==> src/rtl/pwm_pkg.sv <==
// Shared constants, FSM state type and a range helper for the PWM duty-cycle controller.
package pwm_pkg;

  localparam int DUTY_W    = 4;
  localparam int PWM_STEPS = 10;

  typedef logic [DUTY_W-1:0] duty_t;

  localparam duty_t DUTY_MIN = 4'd1;
  localparam duty_t DUTY_MAX = 4'd9;
  localparam duty_t DUTY_RST = 4'd5;

  typedef enum logic [1:0] {
    MANUAL    = 2'd0,
    RAMP_UP   = 2'd1,
    RAMP_DOWN = 2'd2
  } ctrl_state_e;

  // A duty value the 10-step PWM generator can render without 0 % or 100 % output.
  function automatic logic duty_in_range(input duty_t d);
    return (d >= DUTY_MIN) && (d <= DUTY_MAX) && (int'(d) < PWM_STEPS);
  endfunction

endpackage

==> src/rtl/pwm_btn_debounce.sv <==
// One push-button path: 2-flop synchroniser, tick-sampled s1/s2 debounce pair and
// a one-cycle rising-edge press pulse.
module pwm_btn_debounce (
  input  logic clk,
  input  logic rst_n,
  input  logic ena,
  input  logic btn_i,
  input  logic tick_i,
  output logic press_o
);

  logic sync1_q, sync2_q;
  logic s1_q, s2_q;

  // NOTE: sequential state uses non-blocking assignments so every flop samples pre-edge values.
  always_ff @(posedge clk) begin
    if (!rst_n) begin
      sync1_q <= 1'b0;
      sync2_q <= 1'b0;
      s1_q    <= 1'b0;
      s2_q    <= 1'b0;
    end else if (ena) begin
      sync1_q <= btn_i;
      sync2_q <= sync1_q;
      if (tick_i) begin
        s1_q <= sync2_q;
        s2_q <= s1_q;
      end
    end
  end

  // With tick tied high this reduces to a plain edge detect on the synchronised button.
  assign press_o = s1_q & ~s2_q & tick_i;

endmodule

==> src/rtl/pwm_duty_ctrl.sv <==
// Duty-cycle controller: debounced buttons or triangle ramp stage duty_next, which is
// applied at PWM period boundaries. Define PWM_DEBOUNCE_EN to enable the tick-based debounce.
module pwm_duty_ctrl
  import pwm_pkg::*;
#(
  parameter int TICK_DIV  = 4,
  parameter int RAMP_HOLD = 10
) (
  input  logic              clk,
  input  logic              rst_n,
  input  logic              ena,
  input  logic              btn_inc,
  input  logic              btn_dec,
  input  logic              mode_ramp,
  input  logic              period_start,
  output logic [DUTY_W-1:0] duty_out,
  output logic              duty_upd,
  output logic              ramp_dir
);

  localparam int  HOLD_W    = (RAMP_HOLD > 1) ? $clog2(RAMP_HOLD) : 1;
  localparam bit  PARAMS_OK = (TICK_DIV >= 2) && (RAMP_HOLD >= 1);
  localparam logic [HOLD_W-1:0] HOLD_LAST = HOLD_W'(RAMP_HOLD - 1);

  logic tick;
  logic press_inc, press_dec;

`ifdef PWM_DEBOUNCE_EN
  localparam int TICK_W = $clog2(TICK_DIV);

  logic [TICK_W-1:0] tick_cnt_q;
  logic              tick_last;

  assign tick_last = (tick_cnt_q == TICK_W'(TICK_DIV - 1));

  always_ff @(posedge clk) begin
    if (!rst_n) begin
      tick_cnt_q <= '0;
    end else if (ena) begin
      tick_cnt_q <= tick_last ? '0 : tick_cnt_q + TICK_W'(1);
    end
  end

  assign tick = tick_last;
`else
  assign tick = 1'b1;
`endif

  pwm_btn_debounce u_btn_inc (
    .clk     (clk),
    .rst_n   (rst_n),
    .ena     (ena),
    .btn_i   (btn_inc),
    .tick_i  (tick),
    .press_o (press_inc)
  );

  pwm_btn_debounce u_btn_dec (
    .clk     (clk),
    .rst_n   (rst_n),
    .ena     (ena),
    .btn_i   (btn_dec),
    .tick_i  (tick),
    .press_o (press_dec)
  );

  ctrl_state_e       state_q, state_d;
  duty_t             duty_next_q, duty_next_d;
  logic [HOLD_W-1:0] hold_q, hold_d;
  duty_t             duty_out_q;
  logic              duty_upd_q;
  logic              ramp_dir_q;
  logic              apply;

  // The applied value is the staged value from before this edge, so a coincident
  // press only lands at the following period.
  assign apply = period_start && (duty_next_q != duty_out_q);

  // NOTE: every always_comb output gets a default first so no latch is inferred.
  always_comb begin
    state_d     = state_q;
    duty_next_d = duty_next_q;
    hold_d      = hold_q;
    unique case (state_q)
      MANUAL: begin
        if (mode_ramp) begin
          hold_d  = '0;
          state_d = (duty_next_q == DUTY_MAX) ? RAMP_DOWN : RAMP_UP;
        end else if (press_inc && !press_dec && (duty_next_q < DUTY_MAX)) begin
          duty_next_d = duty_next_q + duty_t'(1);
        end else if (press_dec && !press_inc && (duty_next_q > DUTY_MIN)) begin
          duty_next_d = duty_next_q - duty_t'(1);
        end
      end
      RAMP_UP, RAMP_DOWN: begin
        if (!mode_ramp) begin
          state_d = MANUAL;
        end else if (period_start) begin
          if (hold_q == HOLD_LAST) begin
            hold_d = '0;
            if (state_q == RAMP_UP) begin
              duty_next_d = duty_next_q + duty_t'(1);
              if (duty_next_d == DUTY_MAX) state_d = RAMP_DOWN;
            end else begin
              duty_next_d = duty_next_q - duty_t'(1);
              if (duty_next_d == DUTY_MIN) state_d = RAMP_UP;
            end
          end else begin
            hold_d = hold_q + HOLD_W'(1);
          end
        end
      end
      default: state_d = MANUAL;
    endcase
  end

  always_ff @(posedge clk) begin
    if (!rst_n) begin
      state_q     <= MANUAL;
      duty_next_q <= DUTY_RST;
      hold_q      <= '0;
      duty_out_q  <= DUTY_RST;
      duty_upd_q  <= 1'b0;
      ramp_dir_q  <= 1'b0;
    end else if (ena) begin
      state_q     <= state_d;
      duty_next_q <= duty_next_d;
      hold_q      <= hold_d;
      duty_upd_q  <= apply;
      ramp_dir_q  <= (state_d == RAMP_DOWN);
      if (apply) duty_out_q <= duty_next_q;
    end else begin
      duty_upd_q  <= 1'b0;
    end
  end

  assign duty_out = duty_out_q;
  assign duty_upd = duty_upd_q;
  assign ramp_dir = ramp_dir_q;

  a_params_ok : assert property (@(posedge clk) PARAMS_OK);
  a_duty_range : assert property (@(posedge clk) disable iff (!rst_n)
                                  duty_in_range(duty_out_q) && duty_in_range(duty_next_q));

endmodule
==> config.mk <==
export PLATFORM = ihp-sg13g2
export DESIGN_NAME = pwm_duty_ctrl
export DESIGN_NICKNAME = d
export VERILOG_FILES = /design/src/rtl/pwm_pkg.sv /design/src/rtl/pwm_btn_debounce.sv /design/src/rtl/pwm_duty_ctrl.sv
export SDC_FILE = /design/constraint.sdc
export NUM_CORES = 1
export LEC_CHECK = 0
export ABC_CLOCK_PERIOD_IN_PS = 1550
export BUFFER_PORTS_ARGS = -buffer_cell sg13g2_buf_2
export CAP_MARGIN = 20
export CORE_MARGIN = 22
export CORE_UTILIZATION = 47
export CTS_CLUSTER_DIAMETER = 120
export DETAILED_ROUTE_END_ITERATION = 7
export HOLD_SLACK_MARGIN = 0.03
export PLACE_DENSITY = 0.7
export SYNTH_ARGS = -nofsm -noshare
export SYNTH_HDL_FRONTEND = slang
export SYNTH_HIERARCHICAL = 1
export SYNTH_SLANG_ARGS = --single-unit
==> constraint.sdc <==
create_clock -name clk -period 1.55 [get_ports clk]
set_clock_uncertainty 0.1 [all_clocks]
set_input_delay 0.155 -clock clk [delete_from_list [all_inputs] [get_ports clk]]
set_output_delay 0.155 -clock clk [all_outputs]
set_load 0.02 [all_outputs]
==> flow_summary.toml, run 1 <==
[die]
initial_core_util_pct = 49.2
io_pins = 13
dieHeight_um = 119
rows = 19
tap_cells = 0
core-area_um2 = 5380
die-area_um2 = 14200
die_w_um = 119

[sta]
rsz0062_at_grt = "false"
tightest_slew_ps = 242
holdWs_ps = 44.3
final_max_slew_viol_count = 0
fin_crit_ps = 1360
drv_fanout = 0
hold_viol = 0
setup_viol = 0
setup_tns_ps = 0
slew_headroom_pct = 90.3
min_period_over_period_pct = 87.9
fmax_ghz = 0.734

[layout]
nets = 232
design_area_um2 = 2990
final_cell_mix = "31 x tiehi, 23 x dfrbpq_1, 19 x nand2_1"
insertedDiodeCount = 0
mostFrequentLayoutCell = "tiehi"
fillCellCount = 321
drive_gt1_share_pct = 11.2
area_delta_synth_final_pct = 12.9

[setup_path]
r2r_start = "duty_next_q[1]"
reg2reg_depth = 7
arrival_ps = 1330
rrSetupSlack_ps = 190
crit_required_ps = 1520
cp-endpoint = "duty_next_q[2]"
endpoint_kind = "flip-flop"
timing.rr.end = "duty_next_q[2]"
startpoint_type = "flip-flop"
cp-startpoint = "duty_next_q[1]"
crit_path_max_fanout = 8
timing_worst_setup_path_type = "flip-flop to flip-flop"

[global_routing]
grtUsagemetal2_pct = 12.4
grt_pass1_wl_um = 7410
grt_busiest_layer = "Metal2"
grt_antenna_before_repair = 0
metal4_usage_pct = 0
use_metal3_pct = 6.93
grt_usage_pct = 4.66
grt_max_degree = 9
grt_pass1_vias = 1306
gr-total-overflow = 0

[min_path]
hold_path_class = "input pin to flip-flop"

[place]
place_hpwl_um = 3460
dpl_cell_area_um2 = 2900
port_buffers = 12
routabilityCongestion = 0.468

[synthesis]
ys.flop_type = "dfrbpq_1"
avgSynthCellArea_um2 = 15.0
synthCells = 176
yosysUniqueCellTypes = 30
synth-seq-area-share_pct = 42.6
ys_ff_latch = 23
syn_area_um2 = 2650
yosysWarningCount = 5

[detailed_routing]
num_vias = 1311
wl_um = 4470
drc = 0
dr.pass1.iters = 4
wl_per_cell_um = 19.9
ant_nets = 0
vias_per_cell = 5.85
first_iter_violations = 75

[clock_tree]
clock_latency_ps = 190
holdBufCountCts = 0
cts_htree_levels = 2
cts_tree = "built"
cts_sinks = 23
clockBufferDepth = 2
cts_buffers = 5
clk_pin_slew_ps = 50
cts-root-buf = "buf_4"

[status]
outcome = "completed"

[pwr]
internal_power_mw = 0.946
power.density_nw_per_um2 = 377
leakagePower_nw = 157
p_comb_share_pct = 6.0
peakVddDrop_mv = 2.40
power.switching_mw = 0.181
p_seq_share_pct = 71.5
finalPower_mw = 1.13
clkPwrFrac_pct = 22.4
swShare_pct = 16.0

[flow_run]
drv_cap = 0
==> cell families after synthesis <==
kind of cell / count (synthesis) / share of synthesized area, %
simple gates: 86 / 30.2
compound gates: 37 / 13.7
flops: 23 / 42.6
buf+inv: 17 / 6.65
xor+xnor: 6 / 3.29
mux: 4 / 2.74
other cells: 3 / 0.823
==> worst max-delay path, cell delays in order, from the launching register on <==
cell	delay, ps
dfrbpq_1	260
or3_1	220
nand3_1	70
nand4_1	90
a221oi_1	140
buf_1	170
a21oi_1	90
nand3b_1	100
==> routing by layer <==
metal / part of all wire (%) / wire length (um) / vias up
Metal4: 4.3 / 193 / 0
Metal3: 43 / 1910 / 41
Metal1: - / - / 694
Metal5: 0 / 0 / -
Metal2: 53 / 2370 / 576
==> final cells by class <==
| class | count | area, um^2 | share of cell area, % |
|---|---|---|---|
| tie | 31 | 225 | 7.53 |
| clock buffer | 5 | 72.6 | 2.43 |
| sequential | 23 | 1130 | 37.7 |
| clock inverter | 1 | 5.44 | 0.182 |
| multi-input combinational | 133 | 1320 | 44.4 |
| inverter | 9 | 50.8 | 1.70 |
| timing repair buffer | 22 | 181 | 6.08 |
==> state kept, by name (all words and copies together), names as in the netlist, 2 cells and up <==
register     flops
duty_next_q      4
duty_out         4
hold_q           4
state_q          2
==> worst min-delay path by stage <==
stage	from	end	slack (ps)	cells past startpoint
after floorplan	rst_n	u_btn_dec/sync1_q	140	1
after global placement	u_btn_inc/s2_q	u_btn_inc/s2_q	190	2
after detailed placement	u_btn_dec/s2_q	u_btn_dec/s2_q	190	2
after CTS	rst_n	u_btn_dec/sync2_q	40	2
after global routing	rst_n	u_btn_dec/sync1_q	40	2
final	rst_n	u_btn_dec/sync2_q	40	2
==> power groups by stage <==
stage,Clock [mW],Combinational [mW],Sequential [mW]
2_1_floorplan,0,0.0438,0.817
4_1_cts,0.262,0.0670,0.805
3_5_place_dp,0,0.0663,0.816
5_1_grt,0.284,0.0769,0.805
3_3_place_gp,0,0.0656,0.816
6_report,0.253,0.0681,0.806
==> synthesized netlist by cell type, types with 3 or more instances <==
cell,instances,share of area [%]
a22oi_1,5,2.1
nand2b_1,5,1.7
nor3_1,5,1.7
nand2_1,19,5.2
dfrbpq_1,23,43
mux2_1,4,2.7
nand3b_1,5,2.4
a21oi_1,10,3.4
nand4_1,6,2.5
o21ai_1,18,6.2
buf_8,4,3.6
nand2b_2,3,1.6
and2_1,10,3.4
nand3_1,18,6.2
buf_1,3,0.82
xor2_1,5,2.7
nor2_1,7,1.9
inv_1,8,1.6
tiehi,3,0.82
==> timing repair <==
item / 4_1_cts / 5_1_grt
resized for setup: 0 / 1
setup buffers: 0 / 0
endpoints found under the setup margin: 0 / 4
==> through the flow <==
| step | utilization [%] | cells | setup slack [ps] |
|---|---|---|---|
| floorplan | - | 204 | 322 |
| global placement | 54.0 | 218 | 212 |
| detailed placement | 54.0 | 218 | 172 |
| CTS | 55.5 | 224 | 151 |
| global route | 55.5 | 224 | 5.59 |
| finish | 55.5 | 224 | 187 |
Note: power is estimated with default switching activity, not from simulation.
==> run 2: changes to the inputs <==
--- a/config.mk
+++ b/config.mk
@@ -7,13 +7,13 @@
 export LEC_CHECK = 0
 export ABC_CLOCK_PERIOD_IN_PS = 1550
 export BUFFER_PORTS_ARGS = -buffer_cell sg13g2_buf_2
-export CAP_MARGIN = 20
+export CAP_MARGIN = 40
 export CORE_MARGIN = 22
 export CORE_UTILIZATION = 47
 export CTS_CLUSTER_DIAMETER = 120
 export DETAILED_ROUTE_END_ITERATION = 7
 export HOLD_SLACK_MARGIN = 0.03
-export PLACE_DENSITY = 0.7
+export PLACE_DENSITY = 0.66
 export SYNTH_ARGS = -nofsm -noshare
 export SYNTH_HDL_FRONTEND = slang
 export SYNTH_HIERARCHICAL = 1
==> run 2 against run 1 <==
Compared with the run above:
- die area unchanged
- count of clock-buffer cells in the layout unchanged
- largest cell class unchanged
- sequential power about the same
- register-to-register slack worse by 40 ps
- sequential share of layout area down 0.27 points
- non-clock buffer count up 2
==> flow_summary.toml, run 2 (synthesized netlist as in run 1, its figures left out) <==
[detailed_routing]
wl_metal4_um = 108
num_vias = 1299
wl_metal2_um = 2830
dr.pass1.iters = 4
first_iter_violations = 61
wl_per_cell_um = 21.0
ant_nets = 0
highest_layer = "Metal4"
wl_um = 4750
drc = 0
wl_metal3_um = 1810
vias_per_cell = 5.75

[clock_tree]
cts_resized = 0
clock_latency_ps = 190
cts-root-buf = "buf_4"
clk_pin_slew_ps = 50
postCtsSetupRepairBufs = 0
clockBufferDepth = 2
holdBufCountCts = 0
cts_htree_levels = 2
cts_sinks = 23
cts_buffers = 5
cts_tree = "built"

[pwr]
finalPower_mw = 1.13
power.density_nw_per_um2 = 374
leakagePower_nw = 157
peakVddDrop_mv = 2.41

[sta]
timing.final.ws_setup_ps = 151
hold_viol = 0
holdWs_ps = 57.7
fmax_ghz = 0.715
final_max_slew_viol_count = 0
fin_crit_ps = 1400
slew_headroom_pct = 88.8
rsz0062_at_grt = "false"
drv_fanout = 0
setup_tns_ps = 0
min_period_over_period_pct = 90.3
tightest_slew_ps = 281
setup_viol = 0

[setup_path]
startpoint_type = "flip-flop"
timing_worst_setup_path_type = "flip-flop to flip-flop"
arrival_ps = 1360
crit_path_max_fanout = 7
crit_required_ps = 1510
endpoint_kind = "flip-flop"

[layout]
mostFrequentLayoutCell = "tiehi"
insertedDiodeCount = 0
drive_gt1_share_pct = 11.9
multiInputGateArea_um2 = 1330
area_delta_synth_final_pct = 13.7
stdcell_count = 226
design_area_um2 = 3010
fin_util_pct = 55.9
regArea_um2 = 1130
fillCellCount = 319
final_cell_mix = "31 x tiehi, 23 x dfrbpq_1, 19 x nand2_1"
nets = 234

[global_routing]
grt_antenna_before_repair = 0
grt_usage_pct = 4.90
gr-total-overflow = 0
grt_pass1_vias = 1274
grt_pass1_wl_um = 7730
grt_max_degree = 9

[place]
dpl_cell_area_um2 = 2920
placed_cells = 220
routabilityCongestion = 0.456
dp_slack_ps = 99.8
port_buffers = 12
place_hpwl_um = 3720

[flow_run]
drv_cap = 0

[die]
die-area_um2 = 14200
initial_core_util_pct = 49.2
die_w_um = 119
rows = 19
io_pins = 13
dieHeight_um = 119
core-area_um2 = 5380
tap_cells = 0

[status]
outcome = "completed"

[min_path]
hold_path_class = "input pin to flip-flop"
-- run 2: metal layers --
layer	vias to the layer above	GRT usage, %
Metal1	703	-
Metal2	567	13.8
Metal3	29	6.75
Metal4	0	0
Metal5	-	0
-- run 2: area by class of cell --
| cell class | instances | area share, % |
|---|---|---|
| Multi-Input combinational cell | 133 | 44.2 |
| Sequential cell | 23 | 37.5 |
| Tie cell | 31 | 7.48 |
| Timing Repair Buffer | 24 | 6.57 |
| Clock buffer | 5 | 2.41 |
| Inverter | 9 | 1.69 |
| Clock inverter | 1 | 0.181 |
-- run 2: critical path, stage by stage, from the launching register on --
cell and delay [ps]:
dfrbpq_1 200, nand2_1 70, nor2_2 110, xor2_1 140, nand4_1 140, a221oi_1 170, buf_2 160, nand3_1 90
a21oi_1 80
-- run 2: worst paths after layout --
kind / from / end / slack (ps) / cells after the start
worst max-delay path: u_btn_inc/s1_q / duty_next_q[1] / 150 / 8
worst min-delay path: rst_n / u_btn_inc/sync1_q / 60 / 2
worst max register to register: u_btn_inc/s1_q / duty_next_q[1] / 150 / 8
worst min register to register: u_btn_dec/s2_q / u_btn_dec/s2_q / 200 / 2
-- run 2: report_power, final --
group          internal (mW)  switching [mW]
Sequential             0.801         0.00543
Combinational         0.0252          0.0445
Clock                  0.121           0.128
